### src/rtl/mdio_pkg.sv
// Shared constants for the Clause-22 MDIO responder: opcodes, FSM encodings,
// register addresses and reset values.
package mdio_pkg;

  localparam logic [1:0] OP_RD = 2'b10;
  localparam logic [1:0] OP_WR = 2'b01;

  typedef logic [3:0] state_t;

  localparam state_t StIdle  = 4'd0;
  localparam state_t StSt    = 4'd1;
  localparam state_t StOp    = 4'd2;
  localparam state_t StPhyad = 4'd3;
  localparam state_t StRegad = 4'd4;
  localparam state_t StTa    = 4'd5;
  localparam state_t StWdata = 4'd6;
  localparam state_t StRdata = 4'd7;
  localparam state_t StSkip  = 4'd8;

  localparam logic [4:0] REG_CTRL   = 5'd0;
  localparam logic [4:0] REG_STATUS = 5'd1;
  localparam logic [4:0] REG_ID1    = 5'd2;
  localparam logic [4:0] REG_ID2    = 5'd3;

  localparam logic [15:0] REG0_RST  = 16'h1140;
  localparam logic [15:0] REG1_BASE = 16'h796D;

  localparam int unsigned PREAMBLE_LEN = 32;

endpackage

### src/rtl/mdio_sync.sv
// Two-flop synchronizers for MDC/MDIO and MDC edge pulses in the clk domain.
module mdio_sync (
  input  logic clk,
  input  logic rst,
  input  logic mdc_i,
  input  logic mdio_i,
  output logic mdc_rise_o,
  output logic mdc_fall_o,
  output logic mdio_o
);

  logic [1:0] mdc_q;
  logic [1:0] mdio_q;
  logic       mdc_prev_q;

  always_ff @(posedge clk) begin
    if (rst) begin
      mdc_q      <= 2'b00;
      mdio_q     <= 2'b11;
      mdc_prev_q <= 1'b0;
    end else begin
      mdc_q      <= {mdc_q[0], mdc_i};
      mdio_q     <= {mdio_q[0], mdio_i};
      mdc_prev_q <= mdc_q[1];
    end
  end

  assign mdc_rise_o = mdc_q[1] & ~mdc_prev_q;
  assign mdc_fall_o = ~mdc_q[1] & mdc_prev_q;
  assign mdio_o     = mdio_q[1];

endmodule

### src/rtl/mdio_resp.sv
// Clause-22 MDIO responder: frame engine plus a 32x16 PHY management register file.
module mdio_resp
  import mdio_pkg::*;
#(
  parameter logic [4:0]  PHY_ADDR    = 5'h04,
  parameter logic [31:0] PHY_ID      = 32'h001C_C916,
  parameter int unsigned TIMEOUT_CYC = 1024
) (
  input  logic        clk,
  input  logic        rst,
  input  logic        eth_mdc,
  input  logic        mdio_i,
  output logic        mdio_o,
  output logic        mdio_oe,
  input  logic        link_up,
  output logic        reg_wr_stb,
  output logic [4:0]  reg_addr,
  output logic [15:0] reg_wdata,
  output logic [15:0] ctrl_reg
);

  localparam int unsigned TmoW = $clog2(TIMEOUT_CYC + 1);
  localparam logic [5:0]  PreMax = 6'(PREAMBLE_LEN);

  logic mdc_rise, mdc_fall, mdio_s;

  mdio_sync u_sync (
    .clk        (clk),
    .rst        (rst),
    .mdc_i      (eth_mdc),
    .mdio_i     (mdio_i),
    .mdc_rise_o (mdc_rise),
    .mdc_fall_o (mdc_fall),
    .mdio_o     (mdio_s)
  );

  state_t          state_q, state_d;
  logic [4:0]      pos_q, pos_d;      // frame bit index; ST's first bit is 0
  logic [5:0]      pre_q, pre_d;
  logic [14:0]     sr_q, sr_d;
  logic [15:0]     rsh_q, rsh_d;
  logic            is_rd_q, is_rd_d;
  logic            o_q, o_d, oe_q, oe_d, stb_q, stb_d;
  logic [4:0]      addr_q, addr_d;
  logic [15:0]     wdata_q, wdata_d;
  logic [TmoW-1:0] tmo_q, tmo_d;
  logic [15:0]     regs_q [32];
  logic [15:0]     regs_d [32];

  logic [4:0]  rd_addr;
  logic [15:0] rd_val;
  logic [15:0] wval;

  assign rd_addr = {sr_q[3:0], mdio_s};
  assign wval    = {sr_q, mdio_s};

  always_comb begin
    rd_val = regs_q[rd_addr];
    case (rd_addr)
      REG_STATUS: rd_val = {REG1_BASE[15:3], link_up, REG1_BASE[1:0]};
      REG_ID1:    rd_val = PHY_ID[31:16];
      REG_ID2:    rd_val = PHY_ID[15:0];
      default:    ;
    endcase
  end

  always_comb begin
    state_d = state_q;
    pos_d   = pos_q;
    pre_d   = pre_q;
    sr_d    = sr_q;
    rsh_d   = rsh_q;
    is_rd_d = is_rd_q;
    o_d     = o_q;
    oe_d    = oe_q;
    stb_d   = 1'b0;
    addr_d  = addr_q;
    wdata_d = wdata_q;
    tmo_d   = tmo_q;
    regs_d  = regs_q;

    if (mdc_rise) begin
      sr_d  = {sr_q[13:0], mdio_s};
      tmo_d = '0;
      if (state_q != StIdle) pos_d = pos_q + 5'd1;
      case (state_q)
        StIdle: begin
          if (mdio_s) begin
            if (pre_q != PreMax) pre_d = pre_q + 6'd1;
          end else if (pre_q == PreMax) begin
            state_d = StSt;
            pos_d   = 5'd1;
            pre_d   = '0;
          end else begin
            pre_d = '0;
          end
        end
        StSt: state_d = mdio_s ? StOp : StSkip;
        StOp: begin
          if (pos_q == 5'd3) begin
            case ({sr_q[0], mdio_s})
              OP_RD: begin
                is_rd_d = 1'b1;
                state_d = StPhyad;
              end
              OP_WR: begin
                is_rd_d = 1'b0;
                state_d = StPhyad;
              end
              default: state_d = StSkip;
            endcase
          end
        end
        StPhyad: begin
          if (pos_q == 5'd8) state_d = (rd_addr == PHY_ADDR) ? StRegad : StSkip;
        end
        StRegad: begin
          if (pos_q == 5'd13) begin
            addr_d  = rd_addr;
            rsh_d   = rd_val;
            state_d = StTa;
          end
        end
        StTa: begin
          if (pos_q == 5'd15) state_d = is_rd_q ? StRdata : StWdata;
        end
        StWdata: begin
          if (pos_q == 5'd31) begin
            stb_d   = 1'b1;
            wdata_d = wval;
            state_d = StIdle;
            pre_d   = '0;
            if (addr_q == REG_CTRL) begin
              if (wval[15]) begin
                for (int i = 1; i < 32; i++) regs_d[i] = '0;
                regs_d[0] = REG0_RST;
              end else begin
                regs_d[0] = wval;
              end
            end else if (addr_q > REG_ID2) begin
              regs_d[addr_q] = wval;
            end
          end
        end
        StSkip: begin
          if (pos_q == 5'd31) begin
            state_d = StIdle;
            pre_d   = '0;
          end
        end
        default: ;
      endcase
    end

    // Read turnaround: take the bus for the second TA bit, then shift data out.
    if (mdc_fall) begin
      if (state_q == StTa && is_rd_q && pos_q == 5'd15) begin
        oe_d = 1'b1;
        o_d  = 1'b0;
      end else if (state_q == StRdata) begin
        if (pos_q == 5'd0) begin
          oe_d    = 1'b0;
          o_d     = 1'b1;
          state_d = StIdle;
          pre_d   = '0;
        end else begin
          o_d   = rsh_q[15];
          rsh_d = {rsh_q[14:0], 1'b0};
        end
      end
    end

    if (state_q == StIdle) begin
      tmo_d = '0;
    end else if (!mdc_rise) begin
      if (tmo_q == TmoW'(TIMEOUT_CYC - 1)) begin
        state_d = StIdle;
        oe_d    = 1'b0;
        o_d     = 1'b1;
        pre_d   = '0;
        tmo_d   = '0;
      end else begin
        tmo_d = tmo_q + TmoW'(1);
      end
    end
  end

  always_ff @(posedge clk) begin
    if (rst) begin
      state_q <= StIdle;
      pos_q   <= '0;
      pre_q   <= '0;
      sr_q    <= '0;
      rsh_q   <= '0;
      is_rd_q <= 1'b0;
      o_q     <= 1'b1;
      oe_q    <= 1'b0;
      stb_q   <= 1'b0;
      addr_q  <= '0;
      wdata_q <= '0;
      tmo_q   <= '0;
      for (int i = 0; i < 32; i++) regs_q[i] <= (i == 0) ? REG0_RST : 16'h0000;
    end else begin
      state_q <= state_d;
      pos_q   <= pos_d;
      pre_q   <= pre_d;
      sr_q    <= sr_d;
      rsh_q   <= rsh_d;
      is_rd_q <= is_rd_d;
      o_q     <= o_d;
      oe_q    <= oe_d;
      stb_q   <= stb_d;
      addr_q  <= addr_d;
      wdata_q <= wdata_d;
      tmo_q   <= tmo_d;
      regs_q  <= regs_d;
    end
  end

  assign mdio_o     = o_q;
  assign mdio_oe    = oe_q;
  assign reg_wr_stb = stb_q;
  assign reg_addr   = addr_q;
  assign reg_wdata  = wdata_q;
  assign ctrl_reg   = regs_q[0];

endmodule

### config.mk
export PLATFORM = ihp-sg13g2
export DESIGN_NAME = mdio_resp
export DESIGN_NICKNAME = d
export VERILOG_FILES = /design/src/rtl/mdio_pkg.sv /design/src/rtl/mdio_sync.sv /design/src/rtl/mdio_resp.sv
export SDC_FILE = /design/constraint.sdc
export NUM_CORES = 1
export LEC_CHECK = 0
export ABC_AREA = 1
export BUFFER_PORTS_ARGS = -buffer_cell sg13g2_buf_1
export CELL_PAD_IN_SITES_DETAIL_PLACEMENT = 0
export CELL_PAD_IN_SITES_GLOBAL_PLACEMENT = 1
export CORE_UTILIZATION = 45
export DETAILED_ROUTE_END_ITERATION = 8
export GPL_TIMING_DRIVEN = 0
export HOLD_SLACK_MARGIN = 0.08
export PLACE_DENSITY = 0.8
export SLEW_MARGIN = 10
export SYNTH_ARGS = -nofsm -noshare
export SYNTH_HDL_FRONTEND = slang
export SYNTH_SLANG_ARGS = --single-unit
### constraint.sdc
create_clock -name clk -period 3.35 [get_ports clk]
set_input_delay 0.1675 -clock clk [delete_from_list [all_inputs] [get_ports clk]]
set_output_delay 0.1675 -clock clk [all_outputs]
set_load 0.01 [all_outputs]
### ihp-sg13g2_excerpts/config.mk
# From ihp-sg13g2/config.mk (excerpt)
# The design's config.mk overrides what is set with ?=.
export DONT_USE_CELLS += \
sg13g2_lgcp_1 \
sg13g2_sighold \
sg13g2_slgcp_1 \
sg13g2_dfrbp_2
export IO_PLACER_V ?= Metal2
export IO_PLACER_H ?= Metal3
export CORE_MARGIN ?= 17.5
export PLACE_DENSITY ?= 0.65
export MIN_ROUTING_LAYER    ?= Metal2
export MAX_ROUTING_LAYER    ?= Metal5
### ihp-sg13g2_excerpts/tech.lef
# From ihp-sg13g2/lef/sg13g2_tech.lef (excerpt)
LAYER Metal2
  TYPE ROUTING ;
  DIRECTION VERTICAL ;
  PITCH 0.48 ;
  WIDTH 0.20 ;
END Metal2
LAYER Metal3
  TYPE ROUTING ;
  DIRECTION HORIZONTAL ;
  PITCH 0.42 ;
  WIDTH 0.20 ;
END Metal3
LAYER Metal4
  TYPE ROUTING ;
  DIRECTION VERTICAL ;
  PITCH 0.48 ;
  WIDTH 0.20 ;
END Metal4
LAYER Metal5
  TYPE ROUTING ;
  DIRECTION HORIZONTAL ;
  PITCH 0.42 ;
  WIDTH 0.20 ;
END Metal5
# From ihp-sg13g2/lef/sg13g2_stdcell.lef (excerpt)
SITE CoreSite
  CLASS CORE ;
  SIZE 0.48 BY 3.78 ;
END CoreSite
### ihp-sg13g2_excerpts/setRC.tcl
# From ihp-sg13g2/setRC.tcl (excerpt)
# kohm/um and pF/um, for estimates until the routed wires are extracted.
set_layer_rc -layer Metal2 -resistance 2.53519E-03 -capacitance 1.69121E-04
set_layer_rc -layer Metal3 -resistance 1.54329E-03 -capacitance 1.82832E-04
set_layer_rc -layer Metal4 -resistance 6.31424E-04 -capacitance 1.66454E-04
set_layer_rc -layer Metal5 -resistance 6.84051E-04 -capacitance 8.57431E-05
set_wire_rc -signal -resistance 2.07259E-03 -capacitance 1.73072E-04
set_wire_rc -clock -resistance 2.48603E-03 -capacitance 1.44812E-04
### ihp-sg13g2_excerpts/cells.lib
/* Excerpt of the cell library that the flow read, with its values unchanged. It holds, for a
   selection of cell families, the type with the most instances after synthesis of run 1. It also
   covers part of the worst setup path after layout of run 1. Delay tables are given for some arcs
   of that path. Everything else is left out. */
/* ihp-sg13g2/lib/sg13g2_stdcell_typ_1p20V_25C.lib */
library (sg13g2_stdcell_typ_1p20V_25C) {
  delay_model : table_lookup;
  capacitive_load_unit (1,pf);
  leakage_power_unit : "1pW";
  time_unit : "1ns";
  voltage_unit : "1V";
  input_threshold_pct_fall : 50;
  input_threshold_pct_rise : 50;
  nom_temperature : 25;
  nom_voltage : 1.2;
  output_threshold_pct_fall : 50;
  output_threshold_pct_rise : 50;
  slew_lower_threshold_pct_fall : 20;
  slew_lower_threshold_pct_rise : 20;
  slew_upper_threshold_pct_fall : 80;
  slew_upper_threshold_pct_rise : 80;
  operating_conditions (sg13g2_stdcell_typ_1p20V_25C) {
    process : 1;
    temperature : 25;
    voltage : 1.2;
  }
  lu_table_template (TIMING_DELAY_7x7ds1) {
    variable_1 : input_net_transition;
    variable_2 : total_output_net_capacitance;
  }
  cell (sg13g2_a21oi_1) {
    area : 9.072;
    cell_leakage_power : 114.477;
    pin (Y) {
      direction : "output";
      function : "!((A1*A2)+B1)";
    }
    pin (A1) {
      direction : "input";
      capacitance : 0.00301392;
      rise_capacitance : 0.00298592;
      fall_capacitance : 0.00304192;
    }
    pin (A2) {
      direction : "input";
      capacitance : 0.00304949;
      rise_capacitance : 0.00309582;
      fall_capacitance : 0.00300316;
    }
    pin (B1) {
      direction : "input";
      capacitance : 0.00287829;
      rise_capacitance : 0.0029488;
      fall_capacitance : 0.00280779;
    }
  }
  cell (sg13g2_dfrbpq_1) {
    area : 48.9888;
    cell_leakage_power : 510.516;
    pin (Q) {
      direction : "output";
      function : "IQ";
      timing () {
        related_pin : "CLK";
        timing_sense : non_unate;
        timing_type : rising_edge;
        cell_rise (TIMING_DELAY_7x7ds1) {
          index_1 ("0.0186, 0.0966, 0.174, 0.3294, 0.6408, 1.263, 2.5074");
          index_2 ("0.001, 0.0234, 0.039, 0.0648, 0.108, 0.18, 0.3");
          values ( \
            "0.156312, 0.221556, 0.264872, 0.336742, 0.456284, 0.655461, 0.98727", \
            "0.193883, 0.259702, 0.303134, 0.374646, 0.494267, 0.693571, 1.02603", \
            "0.219552, 0.28525, 0.328671, 0.400172, 0.519756, 0.718981, 1.05283", \
            "0.258003, 0.323679, 0.367198, 0.438686, 0.558207, 0.75734, 1.0894", \
            "0.313349, 0.378983, 0.422406, 0.494019, 0.613563, 0.812697, 1.14462", \
            "0.389671, 0.455303, 0.498808, 0.570266, 0.689911, 0.889149, 1.22102", \
            "0.492522, 0.55849, 0.601935, 0.673454, 0.793027, 0.992345, 1.32417" \
          );
        }
      }
    }
    pin (CLK) {
      direction : "input";
      capacitance : 0.00276968;
      rise_capacitance : 0.00296935;
      fall_capacitance : 0.00253673;
    }
    pin (D) {
      direction : "input";
      capacitance : 0.00141962;
      rise_capacitance : 0.00140953;
      fall_capacitance : 0.00142972;
    }
    pin (RESET_B) {
      direction : "input";
      capacitance : 0.00508666;
      rise_capacitance : 0.00509659;
      fall_capacitance : 0.00507838;
    }
    ff (IQ,IQN) {
      clear : "RESET_B'";
      clocked_on : "CLK";
      next_state : "D";
    }
  }
  cell (sg13g2_nand2_1) {
    area : 7.2576;
    cell_leakage_power : 81.2456;
    pin (Y) {
      direction : "output";
      function : "!(A*B)";
      timing () {
        related_pin : "B";
        timing_sense : negative_unate;
        timing_type : combinational;
        cell_rise (TIMING_DELAY_7x7ds1) {
          index_1 ("0.0186, 0.0966, 0.174, 0.3294, 0.6408, 1.263, 2.5074");
          index_2 ("0.001, 0.0234, 0.039, 0.0648, 0.108, 0.18, 0.3");
          values ( \
            "0.0264791, 0.090237, 0.133536, 0.204924, 0.324401, 0.523744, 0.855106", \
            "0.0522366, 0.133473, 0.178013, 0.249646, 0.36911, 0.568743, 0.899858", \
            "0.0659379, 0.1681, 0.217453, 0.29175, 0.411651, 0.610547, 0.942475", \
            "0.0840519, 0.222351, 0.284003, 0.369849, 0.497313, 0.699015, 1.03054", \
            "0.106256, 0.301444, 0.384298, 0.495999, 0.649235, 0.869541, 1.20945", \
            "0.131124, 0.403961, 0.522651, 0.673976, 0.877915, 1.15026, 1.53505", \
            "0.154918, 0.530652, 0.699457, 0.919187, 1.20134, 1.57142, 2.06205" \
          );
        }
      }
    }
    pin (A) {
      direction : "input";
      capacitance : 0.00288593;
      rise_capacitance : 0.00292764;
      fall_capacitance : 0.00284422;
    }
    pin (B) {
      direction : "input";
      capacitance : 0.00297812;
      rise_capacitance : 0.00309603;
      fall_capacitance : 0.0028602;
    }
  }
}
Use of the excerpt's cells after synthesis of run 1
{"cell": "nand2_1", "n": 1056, "area_um2": 7664.0}
{"cell": "a21oi_1", "n": 608, "area_um2": 5515.8}
{"cell": "dfrbpq_1", "n": 598, "area_um2": 29295.3}
{"cell": "other types (30)", "n": 1378, "area_um2": 13695.2}
{"cell": "all cells", "n": 3640, "area_um2": 56170.3}

Slew, load and delay along the final worst setup path of run 1
Loads are pin plus wire capacitance. Wire resistance can move a delay away from a plain table lookup.
{"block": "layout_launch", "kind": "reg2reg", "launch_clk_at_ns": 0.3460}
{"cell": "dfrbpq_1", "arc": "CLK -> Q", "edges": "rise -> rise", "wire_delay_in_ns": 0.0000, "input_slew_ns": 0.0272, "fanout": 1, "load_cap_pF": 0.0044, "cell_delay_ns": 0.1703, "out_arrival_ns": 0.5164}
{"cell": "buf_4", "arc": "A -> X", "edges": "rise -> rise", "wire_delay_in_ns": 0.0000, "input_slew_ns": 0.0293, "fanout": 6, "load_cap_pF": 0.0326, "cell_delay_ns": 0.1022, "out_arrival_ns": 0.6186}
{"cell": "inv_1", "arc": "A -> Y", "edges": "rise -> fall", "wire_delay_in_ns": 0.0007, "input_slew_ns": 0.0478, "fanout": 2, "load_cap_pF": 0.0069, "cell_delay_ns": 0.0435, "out_arrival_ns": 0.6628}
{"cell": "nor2_1", "arc": "B -> Y", "edges": "fall -> rise", "wire_delay_in_ns": 0.0000, "input_slew_ns": 0.0318, "fanout": 2, "load_cap_pF": 0.0278, "cell_delay_ns": 0.1991, "out_arrival_ns": 0.8620}
{"cell": "buf_8", "arc": "A -> X", "edges": "rise -> rise", "wire_delay_in_ns": 0.0008, "input_slew_ns": 0.2400, "fanout": 3, "load_cap_pF": 0.0503, "cell_delay_ns": 0.1534, "out_arrival_ns": 1.0161}
{"cell": "buf_2", "arc": "A -> X", "edges": "rise -> rise", "wire_delay_in_ns": 0.0002, "input_slew_ns": 0.0457, "fanout": 8, "load_cap_pF": 0.1343, "cell_delay_ns": 0.2564, "out_arrival_ns": 1.2727}
{"cell": "buf_4", "arc": "A -> X", "edges": "rise -> rise", "wire_delay_in_ns": 0.0038, "input_slew_ns": 0.2784, "fanout": 3, "load_cap_pF": 0.0476, "cell_delay_ns": 0.2126, "out_arrival_ns": 1.4892}
{"cell": "buf_2", "arc": "A -> X", "edges": "rise -> rise", "wire_delay_in_ns": 0.0003, "input_slew_ns": 0.0703, "fanout": 8, "load_cap_pF": 0.1222, "cell_delay_ns": 0.2506, "out_arrival_ns": 1.7400}
{"cell": "buf_8", "arc": "A -> X", "edges": "rise -> rise", "wire_delay_in_ns": 0.0006, "input_slew_ns": 0.2542, "fanout": 3, "load_cap_pF": 0.0405, "cell_delay_ns": 0.1530, "out_arrival_ns": 1.8936}
{"cell": "buf_2", "arc": "A -> X", "edges": "rise -> rise", "wire_delay_in_ns": 0.0009, "input_slew_ns": 0.0425, "fanout": 8, "load_cap_pF": 0.1501, "cell_delay_ns": 0.2790, "out_arrival_ns": 2.1736}
{"cell": "buf_2", "arc": "A -> X", "edges": "rise -> rise", "wire_delay_in_ns": 0.0020, "input_slew_ns": 0.3085, "fanout": 3, "load_cap_pF": 0.0443, "cell_delay_ns": 0.2194, "out_arrival_ns": 2.3950}
{"cell": "buf_2", "arc": "A -> X", "edges": "rise -> rise", "wire_delay_in_ns": 0.0017, "input_slew_ns": 0.1040, "fanout": 8, "load_cap_pF": 0.1462, "cell_delay_ns": 0.3030, "out_arrival_ns": 2.6996}
{"cell": "a22oi_1", "arc": "A1 -> Y", "edges": "rise -> fall", "wire_delay_in_ns": 0.0053, "input_slew_ns": 0.3017, "fanout": 1, "load_cap_pF": 0.0093, "cell_delay_ns": 0.1748, "out_arrival_ns": 2.8797}
{"cell": "nand2_1", "arc": "B -> Y", "edges": "fall -> rise", "wire_delay_in_ns": 0.0001, "input_slew_ns": 0.1225, "fanout": 1, "load_cap_pF": 0.0045, "cell_delay_ns": 0.0706, "out_arrival_ns": 2.9504}
{"cell": "nand3_1", "arc": "A -> Y", "edges": "rise -> fall", "wire_delay_in_ns": 0.0000, "input_slew_ns": 0.0505, "fanout": 1, "load_cap_pF": 0.0286, "cell_delay_ns": 0.2260, "out_arrival_ns": 3.1764}
{"cell": "nand3_1", "arc": "A -> Y", "edges": "fall -> rise", "wire_delay_in_ns": 0.0010, "input_slew_ns": 0.2805, "fanout": 1, "load_cap_pF": 0.0181, "cell_delay_ns": 0.1716, "out_arrival_ns": 3.3491}
{"cell": "nand3_1", "arc": "B -> Y", "edges": "rise -> fall", "wire_delay_in_ns": 0.0006, "input_slew_ns": 0.1405, "fanout": 1, "load_cap_pF": 0.0070, "cell_delay_ns": 0.1300, "out_arrival_ns": 3.4797}
{"cell": "a21oi_1", "arc": "A1 -> Y", "edges": "fall -> rise", "wire_delay_in_ns": 0.0001, "input_slew_ns": 0.0923, "fanout": 1, "load_cap_pF": 0.0023, "cell_delay_ns": 0.0792, "out_arrival_ns": 3.5589}
{"block": "layout_path_end", "arrival_time_ns": 3.5589, "t_required_ns": 3.5764, "setup_slack_ns": 0.0174}

==> results of run 1 <==
power by group through the flow:
stage	sequential [W]	combinational (W)	clock, W
final	0.00968	0.000747	0.00652
after global routing	0.00968	0.000780	0.00673
after floorplan	0.00976	0.000309	0
after detailed placement	0.00976	0.000699	0
after global placement	0.00976	0.000612	0
after CTS	0.00968	0.000704	0.00646
what timing repair did:
action	4_1_cts	5_1_grt
gates cloned	0	0
resized for setup	21	10
endpoints found under the hold margin	2	0
setup endpoints to repair	15	7
hold buffers	2	0
setup buffers	0	0
area by class of cell:
| type | count | area [µm²] | share of cell area, % |
|---|---|---|---|
| Timing Repair Buffer | 321 | 2411 | 3.581 |
| Inverter | 147 | 856.4 | 1.272 |
| Tie cell | 599 | 4347 | 6.457 |
| Sequential cell | 598 | 29300 | 43.51 |
| Clock inverter | 1 | 7.258 | 0.01078 |
| Multi-Input combinational cell | 2506 | 21120 | 31.37 |
| Clock buffer | 97 | 4400 | 6.535 |
| Buffer | 387 | 4892 | 7.265 |
cell families after synthesis:
kind of cell | synth area share (%)
buffers and inverters | 10.23
AO/OA/AOI/OAI | 15.32
AND/OR/NAND/NOR | 22.27
other | 0.02584
flip-flops | 52.15
through the flow:
| stage | power (W) | utilization [%] | worst slack (ns) |
|---|---|---|---|
| global placement | 0.01037 | 49.04 | 0.9519 |
| global route | 0.01718 | 54.29 | 0.01540 |
| finish | 0.01695 | 54.29 | 0.01743 |
| floorplan | 0.01007 | - | 1.960 |
| CTS | 0.01685 | 54.27 | 0.009393 |
| detailed placement | 0.01046 | 50.66 | -0.8058 |
worst min-delay path: cells and delay by family:
family                 cells  cell delay, ns
AO/OA/AOI/OAI              3            0.23
buffers and inverters      2            0.12
cell usage in the layout (no fill, tap or decap):
cell type	synthesis	routed
a21oi_1	608	608
nor4_2	1	1
a21oi_2	1	1
nand2_1	1056	1056
nand2_2	8	8
tielo	1	1
and2_1	1	1
buf_8	99	99
nor3_2	3	3
nand2b_1	14	14
o21ai_1	87	87
nor2b_2	20	20
buf_1	184	474
nor3_1	127	127
and3_1	1	1
inv_4	5	5
dfrbpq_1	598	598
buf_4	51	53
a22oi_1	189	189
nor4_1	11	11
inv_2	9	10
inv_1	132	132
tiehi	1	598
inv_8	1	1
dlygate4sd3_1	0	2
nor2_2	8	8
buf_2	53	80
buf_16	0	97
nor2b_1	44	44
nand4_1	17	17
a21o_1	7	7
nor2_1	181	181
nand3_1	109	109
a221oi_1	10	10
nand3b_1	3	3
per-layer routing:
| metal | GRT usage [%] | up-vias | part of all wire, % |
|---|---|---|---|
| Metal4 | 2.773 | 119 | 12 |
| Metal3 | 28.00 | 1924 | 46 |
| Metal1 | - | 13980 | - |
| Metal5 | 0.2977 | - | 0.93 |
| Metal2 | 37.52 | 14540 | 42 |
worst max-delay path by stage:
stage | end | startpoint | depth (start not counted) | slack (ns)
after global routing | rsh_q[2] | u_sync.mdio_q[1] | 19 | 0.02
after global placement | rsh_q[0] | u_sync.mdio_q[1] | 12 | 0.95
after floorplan | regs_q[101] | reg_addr[0] | 15 | 1.96
after detailed placement | rsh_q[0] | u_sync.mdio_q[1] | 19 | -0.81
after CTS | rsh_q[10] | u_sync.mdio_q[1] | 15 | 0.009
final | rsh_q[0] | sr_q[0] | 17 | 0.02
==> metrics.md, run 1 <==
| Metric | Value |
|---|---|
| Crit-path max FO | `8` |
| Post-Route Skew | `between 0.03 and 0.04 ns` |
| Fillers | `7030` |
| Hold slack final | `approximately 0.21 ns` |
| Boundary Pins | `45` |
| Slew @ Worst Pin | `between 0.6 and 0.7 ns` |
| Req. time, crit path | `about 3.6 ns` |
| Syn Std Cell Area | `approximately 56000 µm²` |
| Count of state elements after synthesis | `between 500 and 600` |
| Worst vdd rail ir drop | `0.01159 V` |
| Fin. max-slew vios | `0` |
| First-pass iteration count of the detailed router | `5` |
| Post-DP Area | `roughly 63000 µm²` |
| WS Path Type | `flop to flop` |
| Antenna-violating nets left | `0` |
| Sw power | `0.002936 W` |
| Most frequent CP cell | `buf_2` |
| Overall Global Routing Usage | `between 10% and 20%` |
| Drt wl/cell | `42.83 µm` |
| WL Metal2 | `83600 µm` |
| Sw Share | `17.32%` |
| Syn Area/Cell | `between 15 and 20 µm²` |
| Initial Utilization | `approximately 45%` |
| Hold Path Origin | `link_up` |
| R2R Setup Slk | `between 0.015 and 0.02 ns` |
| CP Launch Type | `flop` |
| Cell variety after synth | `33` |
| Reg2Reg Depth | `17` |
| Fin crit share | `between 90% and 100%` |
| Max_cap viols | `0` |
| DRC Markers | `0` |
| Htree depth | `4` |
| Synth top cells by count | `nand2_1 (1056), a21oi_1 (608), dfrbpq_1 (598)` |
| Final non-filler cell total | `between 4000 and 5000` |
| Worst skew pair latency | `about 0.36 ns` |
| Clock-pin slew on the worst setup and hold paths | `about 0.030 ns` |
| Metal3 WL post-DR | `just over 90000 µm` |
| Relative slew slack | `between 70% and 80%` |
| Top post-synthesis cells by area | `dfrbpq_1 (52%), nand2_1 (14%), a21oi_1 (9.8%)` |
| N_diodes | `0` |
| Hold Path Class | `primary input to flop` |
| Layout area overhead | `19.85%` |
| Flop pwr share | `a little under three fifths` |
| Yosys top cell area share | `52.15%` |
| Mapped Cells | `~3600` |
| Worst endpoint data arrival time | `between 3 and 4 ns` |
| Via density per instance | `roughly 6.6` |
| TritonCTS clock tree | `done` |
| Num CTS Buffers | `just over 90` |
| CTS max path bufs | `3` |
| Pwr per Cell Area | `about 250 nW/µm²` |
| Initial DRC Count | `about 3400` |
| Count leader, synth | `nand2_1` |
| Yosys warning total | `1` |
| Sequential-to-total area share from yosys stat | `a little over half` |
| Vias | `roughly 30000` |
| Leakage Power | `roughly 3900 nW` |
| Layout cell share with drive strength beyond 1 | `8.290%` |
| Root buffer cell | `buf_16` |
| Grt total ovfl | `0` |
| Cell-internal power | `0.01401 W` |
| Placed Cells | `roughly 4600` |
| Largest net degree at the start of global routing | `17` |
| Final Hold Vio Count | `0` |
| CTS sink cnt | `about 600` |
| RSZ-0062 raised after global routing | `false` |
| Largest stage delay on the critical path | `approximately 0.30 ns` |
| Cell taking the most area after synthesis | `dfrbpq_1` |
| Routed WL | `between 150000 and 200000 µm` |
| Final min period | `~3.3 ns` |
| WHS Endpoint | `rsh_q[2]` |
| Initial antenna violation count | `1` |
| Failing checks | `max-fanout violations` |
| Clk pwr share | `approximately two fifths` |
| Reg-to-Reg Start | `sr_q[0]` |
| Global-route wire length before repair | `around 270000 µm` |
| Buf/Inv on CP | `10` |
| Max Freq | `between 300 and 400 MHz` |
| Placeable Area | `approximately 120000 µm²` |
| Cell Chain, Critical Path | `buf_4, inv_1, nor2_1, buf_8, buf_2, buf_4, buf_2, buf_8, buf_2, buf_2, buf_2, a22oi_1, nand2_1, nand3_1, nand3_1, nand3_1, a21oi_1` |
| Worst r2r dst | `rsh_q[0]` |
| Vias in the first global route | `~28000` |
| Final HPWL DP | `158000 µm` |
| Die X-Extent | `just under 400 µm` |
| Cell area after layout | `67330 µm²` |
| Die height | `just under 400 µm` |
| Setup violations, final | `0` |
| Hold-critical path depth | `5` |
| PortBufs | `between 40 and 50` |
| Outcome | `finished with violations` |
| Post-route setup TNS | `0 ns` |
| Max-fanout violation count | `1` |
| Top reg by flops | `regs_q` |
| Nets | `approximately 4700` |
| Tapcells | `0` |
| Row cnt | `93` |
| Metal4 Routed Length | `23110 µm` |
| Logic pwr share | `under 10%` |
| CP endpoint kind | `flop` |
| Die Footprint | `between 150000 and 200000 µm²` |
| Max stage delay cell, worst path | `buf_2` |
| CP top delay family | `buffers and inverters` |
| Ys flop type | `dfrbpq_1` |
| Max reg flops | `496` |
| Routability cong. | `0.5579` |
(Power assumes the default switching activity.)
==> inputs of run 2 (changes only) <==
--- a/config.mk
+++ b/config.mk
@@ -7,13 +7,15 @@
 export LEC_CHECK = 0
 export ABC_AREA = 1
 export BUFFER_PORTS_ARGS = -buffer_cell sg13g2_buf_1
+export CAP_MARGIN = 20
 export CELL_PAD_IN_SITES_DETAIL_PLACEMENT = 0
 export CELL_PAD_IN_SITES_GLOBAL_PLACEMENT = 1
-export CORE_UTILIZATION = 45
+export CORE_UTILIZATION = 30
 export DETAILED_ROUTE_END_ITERATION = 8
 export GPL_TIMING_DRIVEN = 0
 export HOLD_SLACK_MARGIN = 0.08
-export PLACE_DENSITY = 0.8
+export PLACE_DENSITY = 0.58
+export SETUP_SLACK_MARGIN = 0.4
 export SLEW_MARGIN = 10
 export SYNTH_ARGS = -nofsm -noshare
 export SYNTH_HDL_FRONTEND = slang
==> metrics.md, run 2 (synthesis results as in run 1) <==
| Metric | Value |
|---|---|
| Outcome | `finished with violations` |
| Failing checks | `max-fanout violations` |
| Fillers | `12170 (+73%)` |
| Max Freq | `340.7 MHz (+14%)` |
| Initial DRC Count | `2941 (-14%)` |
| Top reg by flops | `regs_q` |
| Htree depth | `4 (unchanged)` |
| Post-Route Skew | `0.01854 ns (-0.01601 ns)` |
| Pwr per Cell Area | `253.4 nW/µm² (+0.63%)` |
| Nets | `4657 (unchanged)` |
| Vias in the first global route | `28850 (+1.4%)` |
| Relative slew slack | `74.61% (-1.4 points)` |
| Row cnt | `114 (+23%)` |
| Leakage Power | `7664 nW (+99%)` |
| R2R Setup Slk | `0.42 ns (+0.40 ns)` |
| Initial Utilization | `30.18% (-15 points)` |
| Placeable Area | `186200 µm² (+50%)` |
| Placed Cells | `4556 (unchanged)` |
| Global-route wire length before repair | `294300 µm (+9.8%)` |
| Drt wl/cell | `48.23 µm (+13%)` |
| Worst vdd rail ir drop | `0.01915 V (+65%)` |
| Post-route setup TNS | `0 ns (unchanged)` |
| CTS max path bufs | `3 (unchanged)` |
| Tapcells | `0 (unchanged)` |
| CTS sink cnt | `598 (unchanged)` |
| CP Launch Type | `flop` |
| Hold Path Class | `primary input to flop` |
| Fin. max-slew vios | `0 (unchanged)` |
| Die Footprint | `218800 µm² (+45%)` |
| Cell area after layout | `67560 µm² (+0.35%)` |
| Via density per instance | `6.461 (-1.6%)` |
| Routability cong. | `0.4942 (-11%)` |
| Clock-pin slew on the worst setup and hold paths | `0.03 ns (about the same)` |
| Max_cap viols | `0 (unchanged)` |
| Grt total ovfl | `0 (unchanged)` |
| Max reg flops | `496 (unchanged)` |
| Num CTS Buffers | `92 (unchanged)` |
| Worst skew pair latency | `0.36 ns (about the same)` |
| Root buffer cell | `buf_16` |
| First-pass iteration count of the detailed router | `5 (unchanged)` |
| Most frequent cells in the layout | `nand2_1 (1056), a21oi_1 (608), dfrbpq_1 (598), tiehi (598), buf_1 (451)` |
| Post-DP Area | `62830 µm² (unchanged)` |
| Final HPWL DP | `179000 µm (+13%)` |
| Post-layout util | `36.29% (-18 points)` |
| Boundary Pins | `45 (unchanged)` |
| TritonCTS clock tree | `done` |
| Setup violations, final | `0 (unchanged)` |
| Worst endpoint data arrival time | `3.17 ns (-0.39 ns)` |
| Vias | `30090 (-1.6%)` |
| Initial antenna violation count | `1 (unchanged)` |
| Req. time, crit path | `3.59 ns (about the same)` |
| Hold slack final | `0.2263 ns (+0.01992 ns)` |
| Most common cell after layout, fill and taps aside | `nand2_1` |
| Crit-path max FO | `8 (unchanged)` |
| Die X-Extent | `467.7 µm (+20%)` |
| Fin crit share | `87.60% (-12 points)` |
| Final non-filler cell total | `4657 (+0.021%)` |
| Final min period | `2.935 ns (-0.3979 ns)` |
| Overall Global Routing Usage | `13.13% (-3.8 points)` |
| Post-CTS setup buffer count | `0 (unchanged)` |
| Layout area overhead | `20.27%` |
| Routed WL | `224600 µm (+13%)` |
| RSZ-0062 raised after global routing | `true` |
| Layout cell share with drive strength beyond 1 | `8.806% (+0.52 points)` |
| WS Path Type | `flop to flop` |
| Largest net degree at the start of global routing | `17 (unchanged)` |
| Final Hold Vio Count | `0 (unchanged)` |
| Max-fanout violation count | `2 (+1)` |
| Die height | `467.7 µm (+20%)` |
| DRC Markers | `0 (unchanged)` |
| Antenna-violating nets left | `0 (unchanged)` |
| PortBufs | `42 (unchanged)` |
| Slew @ Worst Pin | `0.6365 ns (+0.03433 ns)` |
| CP endpoint kind | `flop` |
[run 2: per-stage QoR]
| stage | setup WS, ns | power [W] |
|---|---|---|
| after CTS | 0.3222 | 0.01706 |
| final | 0.4153 | 0.01712 |
| after floorplan | 1.960 | 0.01007 |
| after global routing | 0.3039 | 0.01740 |
| after global placement | 0.8491 | 0.01042 |
| after detailed placement | -1.092 | 0.01051 |
[run 2: what timing repair did]
item,in CTS,in global routing
resized for setup,71,16
endpoints found under the hold margin,2,0
hold buffers,2,0
pin swaps,3,3
endpoints found under the setup margin,42,31
[run 2: power by group]
| group | internal, W | switching, W | total (W) |
|---|---|---|---|
| registers | 0.00968 | 0.00000219 | 0.00968 |
| clock network | 0.00421 | 0.00243 | 0.00665 |
| logic | 0.000138 | 0.000655 | 0.000794 |
| total | 0.0140 | 0.00309 | 0.0171 |
[run 2: final cells by class]
cell class,count,area [µm²],area share (%)
repair buffers,321,2622,3.880
inverters,147,856.4,1.268
flip-flops and latches,598,29300,43.36
clock inverters,1,7.258,0.01074
diodes,1,5.443,0.008056
tie cells,599,4347,6.434
clock buffers,97,4400,6.512
plain buffers,387,4908,7.264
multi-input cells,2506,21120,31.26
[run 2: per-layer routing]
layer / vias up / global-route usage [%] / wire (µm) / part of all wire (%)
Metal1: 13990 / - / - / -
Metal2: 14510 / 29.72 / 101200 / 45
Metal3: 1492 / 22.52 / 105300 / 47
Metal4: 99 / 0.7766 / 16620 / 7.4
Metal5: - / 0.08587 / 1497 / 0.67
[run 2: final timing paths]
check,endpoint,depth (start not counted),from
worst max-delay path,rsh_q[0],17,u_sync.mdio_q[1]
worst min-delay path,rsh_q[2],5,link_up
worst max register to register,rsh_q[0],17,u_sync.mdio_q[1]
worst min register to register,u_sync.mdc_q[1],1,u_sync.mdc_q[0]
[run 2: worst max-delay path, cell delays in order (launching register included)]
cell and delay, ns:
dfrbpq_1 0.17, buf_4 0.13, inv_2 0.13, nor2_1 0.12, buf_8 0.12, buf_4 0.18
buf_8 0.13, buf_4 0.17, buf_4 0.16, buf_4 0.19, buf_2 0.19, buf_4 0.23
a221oi_1 0.17, nand2_1 0.10, nand3_1 0.19, nand3_1 0.18, nand3_1 0.14, a21oi_1 0.08
==> inputs of run 3 (changes only) <==
--- a/config.mk
+++ b/config.mk
@@ -15,6 +15,7 @@
 export GPL_TIMING_DRIVEN = 0
 export HOLD_SLACK_MARGIN = 0.08
 export PLACE_DENSITY = 0.58
+export REMOVE_ABC_BUFFERS = 1
 export SETUP_SLACK_MARGIN = 0.4
 export SLEW_MARGIN = 10
 export SYNTH_ARGS = -nofsm -noshare
==> metrics.md, run 3 (synthesis results as in run 1) <==
| Metric | Value |
|---|---|
| RSZ-0062 raised after global routing | `true` |
| Fin worst setup slack | `0.5563 ns (+0.1410 ns)` |
| Seq. cell area | `29300 µm² (unchanged)` |
| Failing checks | `max-fanout violations` |
| Layout area overhead | `14.71%` |
| Largest net degree at the start of global routing | `17 (unchanged)` |
| Max_cap viols | `0 (unchanged)` |
| Initial antenna violation count | `2 (+1)` |
| Die height | `467.7 µm (unchanged)` |
| Die X-Extent | `467.7 µm (unchanged)` |
| Final min period | `2.794 ns (-0.1410 ns)` |
| Fillers | `12170 (-0.016%)` |
| Worst skew pair latency | `0.34 ns (-0.02 ns)` |
| CP endpoint kind | `flop` |
| Flop pwr share | `57.7% (+1.2 points)` |
| Grt total ovfl | `0 (unchanged)` |
| Metal4 Routed Length | `4907 µm (-70%)` |
| Max reg flops | `496 (unchanged)` |
| Most frequent cells in the layout | `nand2_1 (1051), a21oi_1 (607), dfrbpq_1 (598), tiehi (598), buf_1 (417)` |
| First-pass iteration count of the detailed router | `5 (unchanged)` |
| N_diodes | `0 (-1)` |
| Worst endpoint data arrival time | `3.00 ns (-0.17 ns)` |
| Multi-input logic area | `21170 µm² (+0.23%)` |
| Sw power | `0.002792 W (-9.6%)` |
| Crit-path max FO | `8 (unchanged)` |
| Sw Share | `16.63% (-1.4 points)` |
| Via density per instance | `6.023 (-6.8%)` |
| CP Launch Type | `flop` |
| Layout cell share with drive strength beyond 1 | `6.335% (-2.5 points)` |
| Top reg by flops | `regs_q` |
| Relative slew slack | `80.79% (+6.2 points)` |
| Global-route wire length before repair | `232800 µm (-21%)` |
| Num CTS Buffers | `92 (unchanged)` |
| Total power | `0.01678 W (-2.0%)` |
| Slew @ Worst Pin | `0.4817 ns (-0.1548 ns)` |
| WL Metal2 | `81110 µm (-20%)` |
| Pwr per Cell Area | `260.5 nW/µm² (+2.8%)` |
| Max Freq | `357.9 MHz (+5.0%)` |
| DP Worst Slack | `-1.056 ns (+0.03650 ns)` |
| Row cnt | `114 (unchanged)` |
| Placeable Area | `186200 µm² (unchanged)` |
| Vias in the first global route | `27580 (-4.4%)` |
| PortBufs | `43 (+2.4%)` |
| Post-layout util | `34.62% (-1.7 points)` |
| Final HPWL DP | `122600 µm (-31%)` |
| Htree depth | `4 (unchanged)` |
| Boundary Pins | `45 (unchanged)` |
| Routed WL | `164100 µm (-27%)` |
| Metal3 WL post-DR | `77920 µm (-26%)` |
| Routability cong. | `0.4572 (-7.5%)` |
| Most common cell after layout, fill and taps aside | `nand2_1` |
| Max-fanout violation count | `1 (-1)` |
| Worst vdd rail ir drop | `0.02122 V (+11%)` |
| Vias | `27000 (-10%)` |
| Post-Route Skew | `0.01002 ns (-0.008515 ns)` |
| CTS max path bufs | `3 (unchanged)` |
| Outcome | `finished with violations` |
| Clock-pin slew on the worst setup and hold paths | `0.03 ns (about the same)` |
| Drt wl/cell | `36.59 µm (-24%)` |
| Clk pwr share | `38.9% (about the same)` |
| Largest stage delay on the critical path | `0.22 ns (about the same)` |
| Setup violations, final | `0 (unchanged)` |
| Leakage Power | `7822 nW (+2.1%)` |
| Initial Utilization | `30.18% (unchanged)` |
| Antenna-violating nets left | `0 (unchanged)` |
| Final Hold Vio Count | `0 (unchanged)` |
| Hold Path Class | `primary input to flop` |
| Die Footprint | `218800 µm² (unchanged)` |
| Fin. max-slew vios | `0 (unchanged)` |
| Cell-internal power | `0.01398 W (-0.28%)` |
| TritonCTS clock tree | `done` |
| Logic pwr share | `3.4% (-1.2 points)` |
| DRC Markers | `0 (unchanged)` |
| Root buffer cell | `buf_16` |
| Max stage delay cell, worst path | `buf_2` |
| Nets | `4484 (-3.7%)` |
| CTS sink cnt | `598 (unchanged)` |
| Most frequent CP cell | `buf_2` |
| Req. time, crit path | `3.56 ns (-0.03 ns)` |
| Initial DRC Count | `1469 (-50%)` |
| Fin crit share | `83.39% (-4.2 points)` |
| WS Path Type | `flop to flop` |
| Overall Global Routing Usage | `9.652% (-3.5 points)` |
| Tapcells | `0 (unchanged)` |
[run 3: cell count changes in the layout (fill, tap and decap cells not counted), sizes merged]
cell,delta
buf,-173
antennanp,-1
[run 3: path summary, 6_finish.rpt]
| kind | startpoint | to | slack [ns] | cells past startpoint |
|---|---|---|---|---|
| max | u_sync.mdc_q[1] | regs_q[405] | 0.56 | 25 |
| min | link_up | rsh_q[2] | 0.23 | 5 |
| max reg2reg | u_sync.mdc_q[1] | regs_q[405] | 0.56 | 25 |
| min reg2reg | u_sync.mdc_q[1] | u_sync.mdc_prev_q | 0.26 | 2 |
[run 3: timing repair]
item / in CTS / in global routing
setup buffers: 13 / 1
pin swaps: 1 / 5
hold buffers: 2 / 0
gates resized for setup: 113 / 52
endpoints found under the setup margin: 507 / 319
hold endpoints to repair: 2 / 0
[run 3: final cells by class]
class | instances | area share, %
Sequential cell | 598 | 45.46
Multi-Input combinational cell | 2506 | 32.86
Clock buffer | 97 | 6.828
Timing Repair Buffer | 535 | 6.766
Tie cell | 599 | 6.746
Inverter | 147 | 1.332
Clock inverter | 1 | 0.01126
[run 3: metrics by stage]
step                setup TNS (ns)  hold WS, ns  area [µm²]  cells
finish                           0       0.2295       64440   4483
global route                     0       0.2159       64440   4483
CTS                              0       0.1903       64230   4482
detailed placement         -299.91       0.2580       59390   4369
global placement          -4092.71       0.2501       55930   3893
floorplan                   -8.072       0.2202       55620   3850
[run 3: critical path: cells and delay by family, from the launching register on]
| family | cells | cell delay [ns] |
|---|---|---|
| AO/OA/AOI/OAI | 2 | 0.16 |
| buffers and inverters | 17 | 2.00 |
| flip-flops | 1 | 0.17 |
| AND/OR/NAND/NOR | 6 | 0.30 |
[run 3: metal layers]
layer | part of all wire, % | track usage [%] | up-vias
Metal1 | - | - | 13610
Metal2 | 49 | 22.26 | 12860
Metal3 | 47 | 16.66 | 522
Metal4 | 3.0 | 0.1120 | 13
Metal5 | 0.071 | 0 | -
[run 3: power by group through the flow]
stage	Combinational [W]	Clock, W	Sequential [W]
floorplan	0.000176	0	0.00979
global placement	0.000374	0	0.00986
finish	0.000577	0.00652	0.00969
CTS	0.000566	0.00656	0.00969
detailed placement	0.000556	0	0.00977
global route	0.000641	0.00683	0.00968
